This run uses the ASAP7 PDK with modified .lib files. The gates' delay, capacitance and power values were changed, so the results differ from those of the original ASAP7. The other PDK files (.lef, .gds, wire RC) are unchanged.

<file path="config.mk">
export PLATFORM = asap7
export DESIGN_NAME = alu_exec_ctrl
export DESIGN_NICKNAME = d
export VERILOG_FILES = /design/src/rtl/alu_pkg.sv /design/src/rtl/alu_decode.sv /design/src/rtl/alu_exec_ctrl.sv
export SDC_FILE = /design/constraint.sdc
export NUM_CORES = 1
export LEC_CHECK = 0
export BUFFER_PORTS_ARGS = -buffer_cell BUFx2_ASAP7_75t_R
export CORE_UTILIZATION = 50
export CORNER = WC
export CTS_BUF_LIST = BUFx2_ASAP7_75t_R BUFx4_ASAP7_75t_R BUFx8_ASAP7_75t_R
export DETAILED_ROUTE_END_ITERATION = 10
export HOLD_SLACK_MARGIN = 3.0
export PLACE_DENSITY = 0.75
export RECOVER_POWER = 100
export REMOVE_ABC_BUFFERS = 1
export SLEW_MARGIN = 20
export SYNTH_ARGS = -nofsm -noshare
export SYNTH_HDL_FRONTEND = slang
export SYNTH_HIERARCHICAL = 1
export SYNTH_MINIMUM_KEEP_SIZE = 0
export SYNTH_SLANG_ARGS = --single-unit
export WC_NLDM_LIB_FILES = /design/modified/asap7sc7p5t_AO_RVT_SS_nldm_211120.lib /design/modified/asap7sc7p5t_INVBUF_RVT_SS_nldm_220122.lib /design/modified/asap7sc7p5t_OA_RVT_SS_nldm_211120.lib /design/modified/asap7sc7p5t_SIMPLE_RVT_SS_nldm_211120.lib /design/modified/asap7sc7p5t_SEQ_RVT_SS_nldm_220123.lib
</file>
<file path="constraint.sdc">
# times in ps, capacitances in fF
create_clock -name clk -period 2580 [get_ports clk]
set_input_delay 258 -clock clk [delete_from_list [all_inputs] [get_ports clk]]
set_output_delay 258 -clock clk [all_outputs]
set_load 5 [all_outputs]
</file>
<file path="src/rtl/alu_pkg.sv">
// Shared constants and types for the ALU execute-stage controller and its decoder.
package alu_pkg;

    localparam int WORD = 32;

    localparam logic [2:0] ALU_AND = 3'b000;
    localparam logic [2:0] ALU_OR  = 3'b001;
    localparam logic [2:0] ALU_ADD = 3'b010;
    localparam logic [2:0] ALU_SUB = 3'b110;

    localparam logic [5:0] OP_RTYPE = 6'b000000;
    localparam logic [5:0] OP_ADDI  = 6'b001000;
    localparam logic [5:0] OP_BEQ   = 6'b000100;

    localparam logic [5:0] FN_ADD = 6'b100000;
    localparam logic [5:0] FN_SUB = 6'b100010;
    localparam logic [5:0] FN_AND = 6'b100100;
    localparam logic [5:0] FN_OR  = 6'b100101;

    typedef enum logic [1:0] {
        ST_IDLE,
        ST_DECODE,
        ST_EXEC,
        ST_WB
    } state_t;

endpackage

</file>
<file path="src/rtl/alu_decode.sv">
// Combinational MIPS subset decoder: instruction word to ALU control and write-back info.
module alu_decode
    import alu_pkg::*;
(
    input  logic [31:0] instr,
    output logic [2:0]  func,
    output logic        use_imm,
    output logic [4:0]  dest,
    output logic        wen,
    output logic        is_beq,
    output logic        illegal
);

    logic [5:0] opcode;
    logic [5:0] funct;
    logic       unused_fields;

    assign opcode = instr[31:26];
    assign funct  = instr[5:0];
    // rs and shamt fields do not affect decode
    assign unused_fields = ^{instr[25:21], instr[10:6]};

    always_comb begin
        func    = ALU_ADD;
        use_imm = 1'b0;
        dest    = 5'd0;
        is_beq  = 1'b0;
        illegal = 1'b0;
        case (opcode)
            OP_RTYPE: begin
                dest = instr[15:11];
                case (funct)
                    FN_ADD:  func = ALU_ADD;
                    FN_SUB:  func = ALU_SUB;
                    FN_AND:  func = ALU_AND;
                    FN_OR:   func = ALU_OR;
                    default: illegal = 1'b1;
                endcase
            end
            OP_ADDI: begin
                use_imm = 1'b1;
                dest    = instr[20:16];
            end
            OP_BEQ: begin
                func   = ALU_SUB;
                is_beq = 1'b1;
            end
            default: illegal = 1'b1;
        endcase
        if (illegal) begin
            dest = 5'd0;
        end
    end

    // writes to $0 are dropped but the destination number is still reported
    assign wen = !illegal && !is_beq && (dest != 5'd0);

endmodule

</file>
<file path="src/rtl/alu_exec_ctrl.sv">
// Multi-cycle execute controller: accepts an instruction, drives the external ALU
// through registered operands, and returns a write-back record.
module alu_exec_ctrl
    import alu_pkg::*;
#(
    parameter int WORD = alu_pkg::WORD
) (
    input  logic            clk,
    input  logic            rst,
    input  logic            instr_valid,
    output logic            instr_ready,
    input  logic [31:0]     instr,
    input  logic [WORD-1:0] rs_val,
    input  logic [WORD-1:0] rt_val,
    output logic [WORD-1:0] alu_inA,
    output logic [WORD-1:0] alu_inB,
    output logic [2:0]      alu_func,
    input  logic [WORD-1:0] alu_out,
    input  logic            alu_zero,
    output logic            res_valid,
    input  logic            res_ready,
    output logic [WORD-1:0] res_data,
    output logic [4:0]      res_dest,
    output logic            res_wen,
    output logic            branch_taken,
    output logic            err
);

    state_t          state;
    state_t          state_nxt;
    logic [31:0]     instr_q;
    logic [WORD-1:0] rs_q;
    logic [WORD-1:0] rt_q;
    logic [WORD-1:0] imm_sext;

    logic [2:0]      dec_func;
    logic            dec_use_imm;
    logic [4:0]      dec_dest;
    logic            dec_wen;
    logic            dec_is_beq;
    logic            dec_illegal;

    alu_decode u_decode (
        .instr   (instr_q),
        .func    (dec_func),
        .use_imm (dec_use_imm),
        .dest    (dec_dest),
        .wen     (dec_wen),
        .is_beq  (dec_is_beq),
        .illegal (dec_illegal)
    );

    assign imm_sext    = {{(WORD-16){instr_q[15]}}, instr_q[15:0]};
    assign instr_ready = (state == ST_IDLE);

    always_ff @(posedge clk or posedge rst) begin
        if (rst) begin
            state <= ST_IDLE;
        end else begin
            state <= state_nxt;
        end
    end

    always_comb begin
        state_nxt = state;
        case (state)
            ST_IDLE:   if (instr_valid) state_nxt = ST_DECODE;
            ST_DECODE: state_nxt = dec_illegal ? ST_WB : ST_EXEC;
            ST_EXEC:   state_nxt = ST_WB;
            ST_WB:     if (res_valid && res_ready) state_nxt = ST_IDLE;
            default:   state_nxt = ST_IDLE;
        endcase
    end

    always_ff @(posedge clk or posedge rst) begin
        if (rst) begin
            instr_q      <= '0;
            rs_q         <= '0;
            rt_q         <= '0;
            alu_inA      <= '0;
            alu_inB      <= '0;
            alu_func     <= ALU_ADD;
            res_valid    <= 1'b0;
            res_data     <= '0;
            res_dest     <= 5'd0;
            res_wen      <= 1'b0;
            branch_taken <= 1'b0;
            err          <= 1'b0;
        end else begin
            if (state == ST_IDLE && instr_valid) begin
                instr_q <= instr;
                rs_q    <= rs_val;
                rt_q    <= rt_val;
            end
            if (state == ST_DECODE) begin
                if (dec_illegal) begin
                    // ALU operands are left as they were for an illegal instruction
                    res_data     <= '0;
                    res_dest     <= 5'd0;
                    res_wen      <= 1'b0;
                    branch_taken <= 1'b0;
                    err          <= 1'b1;
                end else begin
                    alu_inA  <= rs_q;
                    alu_inB  <= dec_use_imm ? imm_sext : rt_q;
                    alu_func <= dec_func;
                end
            end
            if (state == ST_EXEC) begin
                res_data     <= alu_out;
                res_dest     <= dec_dest;
                res_wen      <= dec_wen;
                branch_taken <= dec_is_beq && alu_zero;
                err          <= 1'b0;
            end
            // valid rises one cycle after entering WB and drops on the handshake
            res_valid <= (state == ST_WB) && !(res_valid && res_ready);
        end
    end

endmodule

</file>
<file path="asap7_excerpts/config.mk">
# From asap7/config.mk (excerpt)
# The design's config.mk overrides what is set with ?=.
export DONT_USE_CELLS          = *x1p*_ASAP7* *xp*_ASAP7*
export DONT_USE_CELLS          += SDF* ICG*
export PLACE_DENSITY ?= 0.60
export MIN_ROUTING_LAYER       ?= M2
export MIN_CLK_ROUTING_LAYER   ?= M4
export MAX_ROUTING_LAYER       ?= M7
</file>
<file path="asap7_excerpts/tech.lef">
# From asap7/lef/asap7_tech_1x_201209.lef (excerpt)
LAYER M2
  TYPE ROUTING ;
  DIRECTION HORIZONTAL ;
  WIDTH 0.018 ;
  PITCH 0.045 0.036 ;
END M2
LAYER M3
  TYPE ROUTING ;
  DIRECTION VERTICAL ;
  PITCH 0.036 ;
  WIDTH 0.018 ;
END M3
LAYER M4
  TYPE ROUTING ;
  DIRECTION HORIZONTAL ;
  PITCH 0.048 ;
  WIDTH 0.024 ;
END M4
LAYER M5
  TYPE ROUTING ;
  DIRECTION VERTICAL ;
  PITCH 0.048 ;
  WIDTH 0.024 ;
END M5
LAYER M6
  TYPE ROUTING ;
  DIRECTION HORIZONTAL ;
  PITCH 0.064 ;
  WIDTH 0.032 ;
END M6
LAYER M7
  TYPE ROUTING ;
  DIRECTION VERTICAL ;
  PITCH 0.064 ;
  WIDTH 0.032 ;
  TYPE ROUTING ;
  DIRECTION VERTICAL ;
END M7
# From asap7/lef/asap7sc7p5t_28_R_1x_220121a.lef (excerpt)
SITE asap7sc7p5t
  CLASS CORE ;
  SIZE 0.054 BY 0.270 ;
END asap7sc7p5t
</file>
<file path="asap7_excerpts/setRC.tcl">
# From asap7/setRC.tcl (excerpt)
# Resistance in kohm and capacitance in fF, per um of wire. Final timing uses extracted values instead.
set_layer_rc -layer M2 -resistance 4.62311E-02 -capacitance 1.84542E-01
set_layer_rc -layer M3 -resistance 3.63251E-02 -capacitance 1.53955E-01
set_layer_rc -layer M4 -resistance 2.03083E-02 -capacitance 1.89434E-01
set_layer_rc -layer M5 -resistance 1.93005E-02 -capacitance 1.71593E-01
set_layer_rc -layer M6 -resistance 1.18619E-02 -capacitance 1.76146E-01
set_layer_rc -layer M7 -resistance 1.25311E-02 -capacitance 1.47030E-01
set_wire_rc -signal -resistance 3.23151E-02 -capacitance 1.73323E-01
set_wire_rc -clock -resistance 5.13971E-02 -capacitance 1.44549E-01
</file>
<file path="asap7_excerpts/modified/cells.lib">
/* modified .lib (not the original values) */
/* An excerpt, not the whole library; the values are the modified ones that the flow read. Cells:
   for some kinds of gate, the type with the most instances after synthesis (run 1). It also covers
   part of the worst setup path after synthesis (run 1). Some of that path's arcs have their delay
   table, with only the index points near the path's slews and loads. Further tables are examples,
   with their first few index points only. All files have the units and conditions of the first.
   Everything else is left out. */
/* /design/modified/asap7sc7p5t_AO_RVT_SS_nldm_211120.lib (modified) */
library (asap7sc7p5t_AO_RVT_SS_nldm_211120) {
  delay_model : table_lookup;
  capacitive_load_unit (1,ff);
  leakage_power_unit : "1pW";
  time_unit : "1ps";
  voltage_unit : "1V";
  input_threshold_pct_fall : 50;
  input_threshold_pct_rise : 50;
  nom_voltage : 0.63;
  output_threshold_pct_fall : 50;
  output_threshold_pct_rise : 50;
  slew_lower_threshold_pct_fall : 10;
  slew_lower_threshold_pct_rise : 10;
  slew_upper_threshold_pct_fall : 90;
  slew_upper_threshold_pct_rise : 90;
  lu_table_template (delay_template_7x7_x1) {
    variable_1 : input_net_transition;
    variable_2 : total_output_net_capacitance;
  }
  cell (AOI21x1_ASAP7_75t_R) {
    area : 0.11664;
    leakage_power () {
      value : 1229.96;
    }
    pin (Y) {
      direction : output;
      function : "(!A1 * !B) + (!A2 * !B)";
      timing () {
        related_pin : "A1";
        timing_sense : negative_unate;
        timing_type : combinational;
        cell_rise (delay_template_7x7_x1) {
          index_1 ("5, 10, 20");
          index_2 ("0.36, 0.72");
          values ( \
            "9.15382, 11.0221", \
            "10.0574, 11.9392", \
            "11.7674, 13.7411" \
          );
        }
      }
    }
    pin (A1) {
      direction : input;
      capacitance : 1.3177;
    }
    pin (A2) {
      direction : input;
      capacitance : 1.13325;
    }
    pin (B) {
      direction : input;
      capacitance : 1.36493;
    }
  }
}
/* /design/modified/asap7sc7p5t_INVBUF_RVT_SS_nldm_220122.lib (modified) */
library (asap7sc7p5t_INVBUF_RVT_SS_nldm_211120) {
  lu_table_template (delay_template_7x7_x1) {
    variable_1 : input_net_transition;
    variable_2 : total_output_net_capacitance;
  }
  cell (BUFx2_ASAP7_75t_R) {
    area : 0.0729;
    leakage_power () {
      value : 1791.61;
    }
    pin (Y) {
      direction : output;
      function : "A";
      timing () {
        related_pin : "A";
        timing_sense : positive_unate;
        timing_type : combinational;
        cell_fall (delay_template_7x7_x1) {
          index_1 ("10, 20, 40, 80, 160, 320");
          index_2 ("2.88, 5.76, 11.52");
          values ( \
            "27.859, 34.3459, 46.2165", \
            "30.8377, 37.3159, 49.2075", \
            "36.6093, 43.0617, 54.83", \
            "45.9618, 52.6625, 64.6188", \
            "58.2953, 65.3473, 77.6114", \
            "74.1224, 81.815, 94.5025" \
          );
        }
      }
    }
    pin (A) {
      direction : input;
      capacitance : 0.582475;
    }
  }
  cell (INVx1_ASAP7_75t_R) {
    area : 0.04374;
    leakage_power () {
      value : 707.158;
    }
    pin (Y) {
      direction : output;
      function : "!A";
      timing () {
        related_pin : "A";
        timing_sense : negative_unate;
        timing_type : combinational;
        cell_rise (delay_template_7x7_x1) {
          index_1 ("5, 10");
          index_2 ("0.72, 1.44, 2.88");
          values ( \
            "8.2469, 12.1373, 19.8193", \
            "9.71556, 13.6328, 21.3236" \
          );
        }
      }
    }
    pin (A) {
      direction : input;
      capacitance : 0.61928;
    }
  }
}
/* /design/modified/asap7sc7p5t_OA_RVT_SS_nldm_211120.lib (modified) */
library (asap7sc7p5t_OA_RVT_SS_nldm_211120) {
  lu_table_template (delay_template_7x7_x1) {
    variable_1 : input_net_transition;
    variable_2 : total_output_net_capacitance;
  }
  power_lut_template (power_template_7x7_x1) {
    variable_1 : input_transition_time;
    variable_2 : total_output_net_capacitance;
  }
  cell (OA21x2_ASAP7_75t_R) {
    area : 0.10206;
    leakage_power () {
      value : 2246.11;
    }
    pin (Y) {
      direction : output;
      function : "(A1 * B) + (A2 * B)";
      timing () {
        related_pin : "A1";
        timing_sense : positive_unate;
        timing_type : combinational;
        cell_rise (delay_template_7x7_x1) {
          index_1 ("5, 10");
          index_2 ("1.44, 2.88, 5.76");
          values ( \
            "18.1184, 21.5997, 27.676", \
            "19.037, 22.5232, 28.6014" \
          );
        }
      }
      internal_power () {
        related_pin : "B";
        when : "(!A1 * A2)";
        rise_power (power_template_7x7_x1) {
          index_1 ("5, 10");
          index_2 ("1.44, 2.88, 5.76");
          values ( \
            "0.126642, 0.132205, 0.137388", \
            "0.12487, 0.130237, 0.13551" \
          );
        }
      }
    }
    pin (A1) {
      direction : input;
      capacitance : 0.507875;
    }
    pin (A2) {
      direction : input;
      capacitance : 0.537495;
    }
    pin (B) {
      direction : input;
      capacitance : 0.526292;
    }
  }
}
/* /design/modified/asap7sc7p5t_SIMPLE_RVT_SS_nldm_211120.lib (modified) */
library (asap7sc7p5t_SIMPLE_RVT_SS_nldm_211120) {
  lu_table_template (delay_template_7x7_x1) {
    variable_1 : input_net_transition;
    variable_2 : total_output_net_capacitance;
  }
  power_lut_template (power_template_7x7_x1) {
    variable_1 : input_transition_time;
    variable_2 : total_output_net_capacitance;
  }
  cell (AND2x2_ASAP7_75t_R) {
    area : 0.08748;
    pin (Y) {
      direction : output;
      function : "(A * B)";
      timing () {
        related_pin : "A";
        timing_sense : positive_unate;
        timing_type : combinational;
        cell_fall (delay_template_7x7_x1) {
          index_1 ("10, 20, 40");
          index_2 ("1.44, 2.88, 5.76");
          values ( \
            "19.4436, 22.3827, 27.3537", \
            "21.6402, 24.5862, 29.5579", \
            "26.2331, 29.168, 34.1593" \
          );
        }
      }
    }
    pin (A) {
      direction : input;
      capacitance : 0.55937;
    }
    pin (B) {
      direction : input;
      capacitance : 0.612985;
    }
  }
  cell (AND4x1_ASAP7_75t_R) {
    area : 0.10206;
    leakage_power () {
      value : 1162.06;
    }
    pin (Y) {
      direction : output;
      function : "(A * B * C * D)";
    }
    pin (A) {
      direction : input;
      capacitance : 0.691326;
    }
    pin (B) {
      direction : input;
      capacitance : 0.638676;
    }
    pin (C) {
      direction : input;
      capacitance : 0.634136;
    }
    pin (D) {
      direction : input;
      capacitance : 0.658101;
    }
  }
  cell (NAND2x1_ASAP7_75t_R) {
    area : 0.08748;
    leakage_power () {
      value : 877.114;
    }
    pin (Y) {
      direction : output;
      function : "(!A) + (!B)";
      timing () {
        related_pin : "A";
        timing_sense : negative_unate;
        timing_type : combinational;
        cell_rise (delay_template_7x7_x1) {
          index_1 ("5, 10");
          index_2 ("0.72, 1.44, 2.88");
          values ( \
            "10.2654, 13.5204, 19.8933", \
            "11.393, 14.676, 21.0753" \
          );
        }
      }
      internal_power () {
        related_pin : "B";
        rise_power (power_template_7x7_x1) {
          index_1 ("5, 10, 20");
          index_2 ("0.72, 1.44");
          values ( \
            "0.0975454, 0.100597", \
            "0.0935393, 0.0973596", \
            "0.0904283, 0.092489" \
          );
        }
      }
    }
    pin (A) {
      direction : input;
      capacitance : 0.91565;
    }
    pin (B) {
      direction : input;
      capacitance : 0.9152;
    }
  }
  cell (NOR2x2_ASAP7_75t_R) {
    area : 0.1458;
    leakage_power () {
      value : 1974.69;
    }
    pin (Y) {
      direction : output;
      function : "(!A * !B)";
      timing () {
        related_pin : "A";
        timing_sense : negative_unate;
        timing_type : combinational;
        cell_rise (delay_template_7x7_x1) {
          index_1 ("5, 10");
          index_2 ("1.44, 2.88");
          values ( \
            "10.7737, 14.4186", \
            "12.0262, 15.6964" \
          );
        }
      }
    }
    pin (A) {
      direction : input;
      capacitance : 1.55671;
    }
    pin (B) {
      direction : input;
      capacitance : 1.65741;
    }
  }
  cell (OR4x1_ASAP7_75t_R) {
    area : 0.10206;
    leakage_power () {
      value : 1167.23;
    }
    pin (Y) {
      direction : output;
      function : "(A) + (B) + (C) + (D)";
      timing () {
        related_pin : "A";
        timing_sense : positive_unate;
        timing_type : combinational;
        cell_rise (delay_template_7x7_x1) {
          index_1 ("5, 10, 20");
          index_2 ("0.72, 1.44, 2.88");
          values ( \
            "15.6599, 19.624, 27.2184", \
            "17.1822, 21.1471, 28.7829", \
            "20.0545, 24.0276, 31.5751" \
          );
        }
      }
    }
    pin (A) {
      direction : input;
      capacitance : 0.603847;
    }
    pin (B) {
      direction : input;
      capacitance : 0.555769;
    }
    pin (C) {
      direction : input;
      capacitance : 0.55138;
    }
    pin (D) {
      direction : input;
      capacitance : 0.572191;
    }
  }
  cell (TIEHIx1_ASAP7_75t_R) {
    area : 0.04374;
    leakage_power () {
      value : 0.744823;
    }
    pin (H) {
      direction : output;
      function : "1";
    }
  }
}
/* /design/modified/asap7sc7p5t_SEQ_RVT_SS_nldm_220123.lib (modified) */
library (asap7sc7p5t_SEQ_RVT_SS_nldm_220123) {
  lu_table_template (delay_template_7x7) {
    variable_1 : input_net_transition;
    variable_2 : total_output_net_capacitance;
  }
  power_lut_template (passive_power_template_7x1) {
    variable_1 : input_transition_time;
  }
  cell (DFFASRHQNx1_ASAP7_75t_R) {
    area : 0.37908;
    leakage_power () {
      value : 5125.62;
    }
    pin (QN) {
      direction : output;
      function : "IQN";
      timing () {
        related_pin : "CLK";
        timing_sense : non_unate;
        timing_type : rising_edge;
        cell_fall (delay_template_7x7) {
          index_1 ("5, 10, 20");
          index_2 ("2.88, 5.76");
          values ( \
            "110.128, 131.911", \
            "112.095, 133.863", \
            "115.999, 137.777" \
          );
        }
      }
    }
    pin (CLK) {
      direction : input;
      capacitance : 0.438322;
      internal_power () {
        when : "(!D * !RESETN * !SETN * !QN)";
        rise_power (passive_power_template_7x1) {
          index_1 ("5, 10");
          values ( \
            "0.11887, 0.11799" \
          );
        }
      }
    }
    pin (D) {
      direction : input;
      capacitance : 0.533089;
    }
    pin (RESETN) {
      direction : input;
      capacitance : 0.711065;
    }
    pin (SETN) {
      direction : input;
      capacitance : 1.03667;
    }
    ff (IQN,IQNN) {
      clear : "!SETN";
      clocked_on : "CLK";
      next_state : "!D";
      preset : "!RESETN";
    }
  }
}
</file>
(results with the modified .lib)
* Word-level counts from Yosys, hierarchy flattened
Cells that the tools add are included.
** Operators by class
- Equality and inequality tests :: 11
- Mux-type cells :: 26
- Bitwise gates (word level) :: 1
- Reduce and logical (&&, ||, !) cells :: 19
** Operators with widths (number)
- two-way mux 32 bit :: 4
- == test 6 bit (second input constant) :: 4
- two-way mux 5 bit :: 4
- two-way mux 1 bit :: 11
- one-hot mux 5 bit (2 select lines) :: 1
- one-hot mux 3 bit (3 select lines) :: 1
- one-hot mux 2 bit (4 select lines) :: 1
- == test 6 x 3 -> 1 bit (second input constant) :: 1
- == test 6 x 4 -> 1 bit (second input constant) :: 1
- logical AND 1 bit :: 6
- logical NOT 6 bit :: 1
- one-hot mux 3 bit (2 select lines) :: 1
- AND reduction 2 bit :: 3
- nonzero test 5 bit :: 1
- == test 2 bit (second input constant) :: 2
- two-way mux 2 bit :: 2
- nonzero test 2 bit :: 2
- OR reduction 4 bit :: 1
- logical NOT 1 bit :: 3
- == test 2 x 1 -> 1 bit (second input constant) :: 1
- logical NOT 2 bit :: 1
- != test 2 x 1 -> 1 bit (second input constant) :: 1
- != test 2 bit (second input constant) :: 1
- one-hot mux 1 bit (2 select lines) :: 1
- other kinds (2) :: 2
** Storage, ports and cells
- Register bits after elaboration :: 206
- Bits of input ports :: 133
- Output and inout port bits :: 109
- Logic and storage cells :: 70

* Logic depth before layout (Yosys ltp)
Gate-level depths: netlist (run 1).
- Depth after elaboration :: 8
- Gate-level depth with buffers :: 11
- Depth with buffers taken out :: 9

* Hierarchy
Netlist (run 1), hierarchy kept.
** Modules (own cells, without submodules)
- alu_exec_ctrl :: times used 1, cells an instance 899, area an instance 141.470 sq um, sequential area each 78.090 sq um
- alu_decode :: times used 1, cells an instance 40, area an instance 3.878 sq um, sequential area each 0.000 sq um

* Worst setup path before layout (run 1)
OpenSTA, ideal clock, no wires.
- Path kind :: flip-flop to output port
- Start :: register state[1]
- End :: output instr_ready
- Arrival time :: 248.0 ps
- Required time :: 2322.0 ps
- Setup slack :: 2074.0 ps
- Cell stages (with the launch flop) :: 4
- Path buffers :: 2
- Cells stage by stage :: DFFASRHQNx1 BUFx2 BUFx2 AND2x2
** Between the ends
- Cells in the longest elaborated chain, start to end :: 1
** Ends and longest elaborated chain
- start: declaration :: RTL line alu_exec_ctrl.sv:29 : state_t state;
- start signal: assignment :: RTL line alu_exec_ctrl.sv:60 : state <= state_nxt;
- logical NOT 2 bit :: RTL line alu_exec_ctrl.sv:54 : assign instr_ready = (state == ST_IDLE);
- end: declaration :: RTL line alu_exec_ctrl.sv:11 : output logic instr_ready,
Every way passes these cells.

* Final worst setup path (run 1)
- Start :: register instr_q[31]
- End :: register alu_inB[18]
** Between the ends
- Elaborated cells between the ends (all ways) :: 9
- Classes of those cells :: 2 x eq/ne; 3 x mux; 1 x bitwise; 3 x reduce/logical
** RTL lines
- start: declaration :: RTL line alu_exec_ctrl.sv:31 : logic [31:0] instr_q;
- start signal: assignment :: RTL line alu_exec_ctrl.sv:91 : instr_q <= instr;
- == test 6 x 4 -> 1 bit :: RTL line alu_decode.sv:29 : case (opcode)
- two-way mux 1 bit :: RTL line alu_decode.sv:29
- via dec_use_imm :: RTL line alu_exec_ctrl.sv:37 : logic dec_use_imm;
- two-way mux 32 bit :: RTL line alu_exec_ctrl.sv:105 : alu_inB <= dec_use_imm ? imm_sext : rt_q;
- end signal: assignment :: RTL line alu_exec_ctrl.sv:105
- end: declaration :: RTL line alu_exec_ctrl.sv:16 : output logic [WORD-1:0] alu_inB,
The timed path passes the listed nets, and every way through them passes these cells.
A chain may end at the register's enable or synchronous reset.

* Cells and area after synthesis (run 1), for the excerpt's cell types
** Cells by type
- DFFASRHQNx1 :: number 206, area 78.090 sq um
- INVx1 :: number 151, area 6.605 sq um
- OA21x2 :: number 144, area 14.697 sq um
- NAND2x1 :: number 97, area 8.486 sq um
- BUFx2 :: number 66, area 4.811 sq um
- AOI21x1 :: number 64, area 7.465 sq um
- AND4x1 :: number 35, area 3.572 sq um
- AND2x2 :: number 24, area 2.100 sq um
- OR4x1 :: number 4, area 0.408 sq um
- NOR2x2 :: number 3, area 0.437 sq um
- TIEHIx1 :: number 1, area 0.044 sq um
- types not in the excerpt (20) :: number 144, area 18.633 sq um
- all cells :: number 939, area 145.348 sq um

* Slew, load and delay along the worst setup path after synthesis (run 1)
OpenSTA, ideal clock, no wires.
** Start of the path
- Path kind :: flip-flop to output port
- Launch clock arrival :: 0.0 ps
** Arcs
- DFFASRHQNx1 :: arc CLK -> QN, edge in and out rise -> fall, input slew 0.0 ps, load 4.81 fF, cell delay 122.8 ps, output arrival 122.8 ps
- BUFx2 :: arc A -> Y, edge in and out fall -> fall, input slew 82.8 ps, load 5.45 fF, cell delay 52.4 ps, output arrival 175.2 ps
- BUFx2 :: arc A -> Y, edge in and out fall -> fall, input slew 29.6 ps, load 6.58 fF, cell delay 41.8 ps, output arrival 216.9 ps
- AND2x2 :: arc A -> Y, edge in and out fall -> fall, input slew 32.4 ps, load 5.00 fF, cell delay 31.1 ps, output arrival 248.0 ps
** At the end point
- Arrival time :: 248.0 ps
- Required time :: 2322.0 ps
- Setup slack :: 2074.0 ps

(results with the modified .lib)
==> flow_summary.json, run 1 <==
{
  "dpl.hpwl_um": 2030,
  "seqPwrFrac_pct": 29.2,
  "grt_pass1_vias": 9320,
  "holdCritStartpoint": "alu_inA[21]$_DFFE_PP0P_",
  "critPathLaunch": "instr_q[31]$_DFFE_PP0P_",
  "crit_arrival_ps": 973,
  "grt_max_degree": 105,
  "fp.coreArea_um2": 281,
  "post-route-period-util_pct": 33.9,
  "drt_iter0_drc": 246,
  "critPathBufInv": 3,
  "cts-hold-fix-buffers": 0,
  "ctsResizeCount": 0,
  "skew_ps": 9.06,
  "m4_length_um": 384,
  "routed-wl-m3_um": 1450,
  "cts_buffers": 23,
  "fin_nets": 1448,
  "row_count": 62,
  "crit_family": "simple AND/OR/NAND/NOR gates",
  "relSlewSlack_pct": -43.5,
  "gp_congestion": 0.538,
  "critPathSlowestCell": "INVx1",
  "hold_viol_final": 0,
  "drive_gt1_share_pct": 37.9,
  "p_per_area_mw_per_mm2": 1530,
  "port_buffers": 236,
  "min_to": "alu_inA[21]$_DFFE_PP0P_",
  "ff2ff_path_depth": 9,
  "die_h_um": 18.9,
  "ctsLongestPathBuffers": 3,
  "r2r-start": "instr_q[31]$_DFFE_PP0P_",
  "mostFrequentLayoutCells": "BUFx2 (265), DFFASRHQNx1 (201), TIEHIx1 (201)",
  "maxSlewViolCount": 234,
  "violations": "slew limit",
  "p_switching_uw": 123,
  "p_clk_share_pct": 20.2,
  "die_x_um": 18.9,
  "clk_latency_ps": 114,
  "start_kind": "flop",
  "p_sw_share_pct": 46.8,
  "postCtsSetupRepairBufs": 0,
  "tns_ps": 0,
  "vias": 10100,
  "die-area_um2": 356,
  "holdPathStages": 1,
  "critPathKind": "flop to flop",
  "cellLeakagePower_uw": 1.70,
  "ys_warn_count": 33,
  "start_util_pct": 50.5,
  "maxCapViolCount": 0,
  "htreeDepth": 1,
  "routed_via_density": 6.92,
  "path_max_fanout": 34,
  "track_usage_pct": 10.2,
  "setup_violations": 0,
  "slowest_delay_ps": 206,
  "ant_nets": 0,
  "power_frac_comb_pct": 50.6,
  "n_antenna_cell": 0,
  "fmax_mhz": 1140,
  "drc_errors": 0,
  "crit_path_frequent_cell": "INVx1",
  "final_common_cell": "BUFx2",
  "crit_chain": "INVx1, OR4x2, NOR2x1, AND2x2, NOR3x1, INVx1, AND3x1, BUFx2, AOI21x1",
  "synth_cells": 914,
  "worstMarginPinSlew_ps": 459,
  "cp_data_required_time_ps": 2677,
  "r2r_end": "alu_inB[18]$_DFFE_PP0P_",
  "status": "complete, but fails checks",
  "hold_class": "flop to flop",
  "ios": 242,
  "postSynthAreaPerCell_um2": 0.155,
  "wl_per_cell_um": 2.10,
  "endpoint_kind": "flop",
  "hold_ws_ps": 84.9,
  "wl_m2_um": 1090,
  "reg2reg_slack_ps": 1705,
  "wirelength_um": 3060,
  "syn_to_final_growth_pct": 21.2,
  "clkTransAtPathRegs_ps": 20,
  "rsz0062_at_grt": "false",
  "grt_pass1_wl_um": 4810,
  "min_period_ps": 876,
  "cts.sinks": 201,
  "p_int_uw": 138,
  "synthesis.area_um2": 142,
  "fillerInstances": 1504,
  "ir_worst_vdd_mv": 0.737,
  "cts_root_buf": "BUFx4",
  "grt-ovfl-total": 0,
  "cts_tree": "done",
  "dr.pass1.iters": 4
}
[metal layers]
layer | track usage (%) | share of wire [%]
M5 | 2.86 | 4.3
M2 | 24.0 | 36
M7 | 0 | 0
M4 | 3.19 | 13
M3 | 20.1 | 48
M6 | 0 | 0
[power by group through the flow]
stage	Sequential (uW)	Clock [uW]	Combinational (uW)
5_1_grt	78.5	56.1	139
3_3_place_gp	77.0	0	132
2_1_floorplan	82.4	0	99.7
3_5_place_dp	77.4	0	133
4_1_cts	77.0	53.6	133
6_report	76.8	53.2	133
[registers in the layout, indices dropped and copies added, names as in the netlist]
name          flops
res_valid         1
err               1
alu_inA          32
rt_q             32
instr_q          27
res_wen           1
branch_taken      1
alu_func          3
res_dest          5
alu_inB          32
res_data         32
state             2
rs_q             32
[through the flow]
step	util [%]	cells	cell area [um2]	total power, uW	worst slack [ps]
after floorplan	-	1033	144	182	1285
after global placement	59.2	1405	166	209	1827
after detailed placement	59.4	1409	167	210	1819
final	61.3	1456	172	263	1705
after global routing	61.3	1456	172	274	1665
after CTS	61.4	1451	173	264	1811
[area by class of cell]
class	count	area, um2	area share (%)
inverters	144	6.36	3.69
flip-flops and latches	201	76.2	44.2
repair buffers	257	18.9	11.0
clock buffers	37	5.13	2.98
clock inverters	5	0.321	0.186
tie cells	201	8.79	5.10
well taps	124	3.62	2.10
multi-input cells	487	53.0	30.8
[worst register-to-register path: stages (launching register included)]
cell	delay (ps)
DFFASRHQNx1	96
INVx1	16
OR4x2	67
NOR2x1	25
AND2x2	55
NOR3x1	99
INVx1	208
AND3x1	120
BUFx2	136
AOI21x1	38
[how the worst max path moves through the flow]
stage | end | slack (ps) | cells after the start
after global placement | alu_inB[18]$_DFFE_PP0P_ | 1827 | 9
after detailed placement | alu_inB[18]$_DFFE_PP0P_ | 1819 | 9
after global routing | alu_inB[7]$_DFFE_PP0P_ | 1665 | 9
final | alu_inB[18]$_DFFE_PP0P_ | 1705 | 9
after floorplan | alu_func[1]$_DFFE_PP1P_ | 1285 | 1
after CTS | alu_inB[18]$_DFFE_PP0P_ | 1811 | 9
(Power assumes the default switching activity.)
==> inputs of run 2 (changes only) <==
--- a/config.mk
+++ b/config.mk
@@ -11,7 +11,7 @@
 export CTS_BUF_LIST = BUFx2_ASAP7_75t_R BUFx4_ASAP7_75t_R BUFx8_ASAP7_75t_R
 export DETAILED_ROUTE_END_ITERATION = 10
 export HOLD_SLACK_MARGIN = 3.0
-export PLACE_DENSITY = 0.75
+export PLACE_DENSITY = 0.78
 export RECOVER_POWER = 100
 export REMOVE_ABC_BUFFERS = 1
 export SLEW_MARGIN = 20
==> constraint.sdc (replaced) <==
# times in ps, capacitances in fF
create_clock -name clk -period 745 [get_ports clk]
set_input_delay 74.5 -clock clk [delete_from_list [all_inputs] [get_ports clk]]
set_output_delay 74.5 -clock clk [all_outputs]
set_load 5 [all_outputs]
(results with the modified .lib)
==> flow_summary.json, run 2 (same netlist as run 1, synthesis figures left out) <==
{
  "stdcell_area_um2": 190,
  "start_kind": "flop",
  "port_buffers": 236,
  "drc_errors": 0,
  "cellLeakagePower_uw": 1.93,
  "multi_input_area_um2": 53.1,
  "maxSlewViolCount": 349,
  "fin_cells": 1699,
  "die_x_um": 18.9,
  "violations": "capacitance limit, slew limit",
  "cts_root_buf": "BUFx4",
  "syn_to_final_growth_pct": 34.1,
  "relSlewSlack_pct": -153,
  "drive_gt1_share_pct": 47.6,
  "min_period_ps": 610,
  "fin_nets": 1693,
  "die-area_um2": 356,
  "crit_chain": "INVx1, OR3x1, BUFx2, AOI21x1",
  "final_common_cell": "BUFx2",
  "routed_via_density": 6.67,
  "wl_per_cell_um": 1.98,
  "fillerInstances": 1239,
  "ctsLongestPathBuffers": 3,
  "clk_latency_ps": 112,
  "hold_viol_final": 0,
  "cts_tree": "done",
  "fp.coreArea_um2": 281,
  "p_per_area_mw_per_mm2": 4920,
  "path_max_fanout": 34,
  "clkTransAtPathRegs_ps": 21,
  "wirelength_um": 3370,
  "grt_use_m4_pct": 2.93,
  "cp_data_required_time_ps": 841,
  "worstMarginPinSlew_ps": 810,
  "ir_worst_vdd_mv": 1.90,
  "cts.sinks": 201,
  "ios": 242,
  "place_ws_ps": 223,
  "ff_latch_area_um2": 76.2,
  "hold_class": "input pin to flop",
  "start_util_pct": 50.5,
  "dpl.cell_count": 1408,
  "n_antenna_cell": 0,
  "maxCapViolCount": 1,
  "grt-ovfl-total": 0,
  "ant_nets": 0,
  "critPathSlowestCell": "INVx1",
  "drt_iter0_drc": 267,
  "dr.pass1.iters": 4,
  "critPathKind": "flop to flop",
  "dpl.hpwl_um": 2000,
  "fmax_mhz": 1640,
  "rsz0062_at_grt": "false",
  "skew_ps": 7.88,
  "critPathBufInv": 2,
  "cts_buffers": 23,
  "endpoint_kind": "flop",
  "slowest_delay_ps": 165,
  "status": "complete, but fails checks",
  "htreeDepth": 1,
  "row_count": 62,
  "grt_pass1_wl_um": 5220,
  "fin_ws_ps": 135,
  "grt_max_degree": 183,
  "gp_congestion": 0.537,
  "vias": 11300,
  "grt.busiest_layer": "M2",
  "mostFrequentLayoutCells": "BUFx2 (505), DFFASRHQNx1 (201), TIEHIx1 (201)",
  "place_area_um2": 167,
  "ctsResizeCount": 0,
  "crit_arrival_ps": 706,
  "die_h_um": 18.9,
  "track_usage_pct": 11.0,
  "post-route-period-util_pct": 81.9,
  "postCtsSetupRepairBufs": 0,
  "setup_violations": 0,
  "grt_pass1_vias": 10400,
  "m3_usage_pct": 22.6,
  "grtUsagem2_pct": 25.1,
  "hold_ws_ps": 9.77,
  "crit_family": "buffers and inverters"
}
## run 2: layer usage
layer | share of wire (%) | wire, um
M2 | 33 | 1120
M6 | 0 | 0
M5 | 4.2 | 140
M7 | 0 | 0
M4 | 13 | 424
M3 | 50 | 1690
## run 2: path summary, 6_finish.rpt
path / startpoint / endpoint / slack, ps / depth (start not counted)
min: alu_out[28] / res_data[28]$_DFFE_PP0P_ / 10 / 3
max reg2reg: state[1]$_DFFE_PP0P_ / alu_inA[26]$_DFFE_PP0P_ / 135 / 4
max: state[1]$_DFFE_PP0P_ / alu_inA[26]$_DFFE_PP0P_ / 135 / 4
min in group asynchronous: rst / res_data[27]$_DFFE_PP0P_ / 200 / 3
min reg2reg: alu_inA[14]$_DFFE_PP0P_ / alu_inA[14]$_DFFE_PP0P_ / 85 / 1
max in group asynchronous: rst / rt_q[10]$_DFFE_PP0P_ / 192 / 4
## run 2: power breakdown
part | internal [uW] | total (uW) | leakage, uW | switching, uW
logic | 193 | 480 | 1.24 | 286
registers | 204 | 267 | 0.595 | 62.9
clock network | 102 | 190 | 0.0955 | 87.5
## run 2: layout make-up
| cell class | count | area share [%] |
|---|---|---|
| Clock buffer | 37 | 2.86 |
| Clock inverter | 3 | 0.0919 |
| Inverter | 144 | 3.34 |
| Multi-Input combinational cell | 487 | 27.9 |
| Sequential cell | 201 | 40.0 |
| Tap cell | 124 | 1.90 |
| Tie cell | 201 | 4.62 |
| Timing Repair Buffer | 502 | 19.3 |
## run 2: worst reg2reg max path, stage delays in order (launching register included)
cell and delay (ps):
DFFASRHQNx1 132, INVx1 166, OR3x1 144, BUFx2 120
AOI21x1 33
## run 2: stage by stage
stage | setup TNS, ps | utilization [%] | total power (uW)
after floorplan | -104818 | - | 628
after global placement | 0 | 59.4 | 719
after detailed placement | 0 | 59.4 | 724
after CTS | 0 | 67.2 | 930
after global routing | 0 | 67.7 | 973
final | 0 | 67.7 | 937
## run 2: timing repair
item | CTS | global route
hold endpoints to repair | 125 | 33
endpoints found under the setup margin | 0 | 0
hold buffers | 226 | 23
==> inputs of run 3 (changes only) <==
==> constraint.sdc (replaced) <==
# times in ps, capacitances in fF
create_clock -name clk -period 500 [get_ports clk]
set_input_delay 50 -clock clk [delete_from_list [all_inputs] [get_ports clk]]
set_output_delay 50 -clock clk [all_outputs]
set_load 5 [all_outputs]
(results with the modified .lib)
==> flow_summary.json, run 3 (same netlist as run 1, synthesis figures left out) <==
{
  "die-area_um2": 356,
  "htreeDepth": 1,
  "status": "complete, but fails checks",
  "violations": "capacitance limit, slew limit",
  "dpl.hpwl_um": 2020,
  "path_max_fanout": 32,
  "cts_root_buf": "BUFx4",
  "relSlewSlack_pct": -121,
  "post-route-period-util_pct": 97.5,
  "ios": 242,
  "cts_buffers": 23,
  "endpoint_kind": "flop",
  "start_util_pct": 50.5,
  "skew_ps": 9.16,
  "drive_gt1_share_pct": 51.7,
  "cp_data_required_time_ps": 602,
  "wl_per_cell_um": 1.99,
  "ctsLongestPathBuffers": 3,
  "rsz0062_at_grt": "false",
  "routed_via_density": 6.56,
  "start_kind": "flop",
  "setup_violations": 0,
  "critPathKind": "flop to flop",
  "grt-ovfl-total": 0,
  "cellLeakagePower_uw": 2.08,
  "wirelength_um": 3640,
  "port_buffers": 236,
  "worstMarginPinSlew_ps": 706,
  "p_per_area_mw_per_mm2": 7690,
  "clk_latency_ps": 114,
  "grt_max_degree": 101,
  "syn_to_final_growth_pct": 41.2,
  "crit_cells": 11,
  "slowest_delay_ps": 112,
  "wl_m2_um": 1130,
  "hold_viol_final": 0,
  "fmax_mhz": 2050,
  "die_x_um": 18.9,
  "maxSlewViolCount": 132,
  "cts_tree": "done",
  "crit_arrival_ps": 589,
  "ff2ff_path_depth": 11,
  "critPathSlowestCell": "DFFASRHQNx1",
  "n_antenna_cell": 0,
  "track_usage_pct": 11.7,
  "holdPathStages": 5,
  "grt_pass1_vias": 11000,
  "vias": 12000,
  "dr.pass1.iters": 4,
  "critPathBufInv": 4,
  "routed-wl-m3_um": 1890,
  "gp_congestion": 0.542,
  "cts.sinks": 201,
  "tns_ps": 0,
  "m4_length_um": 479,
  "power_uw": 1540,
  "crit_chain": "INVx1, NOR2x1, AO21x1, AND2x4, AND3x1, NOR3x1, INVx2, OR3x2, BUFx6f, AO32x1, BUFx2",
  "mostFrequentLayoutCells": "BUFx2 (631), DFFASRHQNx1 (201), TIEHIx1 (201)",
  "drc_errors": 0,
  "ir_worst_vdd_mv": 3.22,
  "grt_pass1_wl_um": 5530,
  "fp.coreArea_um2": 281,
  "clkTransAtPathRegs_ps": 22,
  "die_h_um": 18.9,
  "crit_family": "simple AND/OR/NAND/NOR gates",
  "row_count": 62,
  "final_common_cell": "BUFx2",
  "ant_nets": 0,
  "hold_class": "input pin to flop",
  "fin_nets": 1826,
  "drt_iter0_drc": 298,
  "maxCapViolCount": 1,
  "min_period_ps": 488
}
==> run 3: cell types whose count changed in the layout (fill, tap and decap cells not counted), moves of 3 or more <==
cell	previous run	this run
BUFx6f	0	3
BUFx2	505	631
BUFx3	1	4
BUFx5	4	1
==> run 3: metrics by stage <==
step	util, %	setup WS, ps	cell area, um2	hold slack [ps]	instances
finish	71.4	12.3	201	14.0	1831
global route	71.4	1.24	201	6.00	1831
detailed placement	59.6	33.2	168	70.4	1412
floorplan	-	-761	144	50.3	1033
global placement	59.6	37.9	168	70.3	1412
CTS	69.1	6.72	194	-43.1	1742
==> run 3: worst reg2reg max path, stage delays in order, from the launching register on <==
cell         delay (ps)
DFFASRHQNx1         112
INVx1                33
NOR2x1               22
AO21x1               39
AND2x4               23
AND3x1               15
NOR3x1               30
INVx2                18
OR3x2                61
BUFx6f               39
AO32x1               59
BUFx2                26
==> run 3: final timing paths <==
path | from | end | slack [ps]
max in group asynchronous | rst | alu_inA[2]$_DFFE_PP0P_ | 58
worst min register to register | alu_inA[8]$_DFFE_PP0P_ | alu_inA[8]$_DFFE_PP0P_ | 85
min in group asynchronous | rst | err$_DFFE_PP0P_ | 155
worst min-delay path | rt_val[18] | rt_q[18]$_DFFE_PP0P_ | 14
worst max register to register | instr_q[2]$_DFFE_PP0P_ | res_data[0]$_DFFE_PP0P_ | 12
worst max-delay path | instr_q[2]$_DFFE_PP0P_ | res_data[0]$_DFFE_PP0P_ | 12
==> run 3: layout make-up <==
class,instances,area (um2)
Inverter,144,6.39
Timing Repair Buffer,635,47.1
Fill cell,1217,80.5
Clock buffer,35,5.19
Sequential cell,201,76.2
Tie cell,201,8.79
Multi-Input combinational cell,487,53.1
Clock inverter,4,0.233
Tap cell,124,3.62
==> run 3: per-layer routing <==
layer | part of all wire [%] | track usage, % | vias to the layer above
M2 | 31 | 26.7 | 6406
M1 | - | - | 4409
M5 | 3.8 | 3.12 | 0
M6 | 0 | 0 | 0
M3 | 52 | 24.3 | 1038
M4 | 13 | 2.96 | 159
M7 | 0 | 0 | -
==> run 3: repair_timing <==
action                                 in CTS  in global routing
endpoints found under the hold margin     184                 87
setup endpoints to repair                   0                  7
gates resized for setup                     0                  1
hold buffers                              291                 87
setup buffers                               0                  1
==> run 3: report_power, final <==
group / internal (uW) / total, uW / switching, uW
Clock: 146 / 280 / 134
Combinational: 390 / 863 / 472
Sequential: 304 / 399 / 94.7
Total: 839 / 1540 / 701
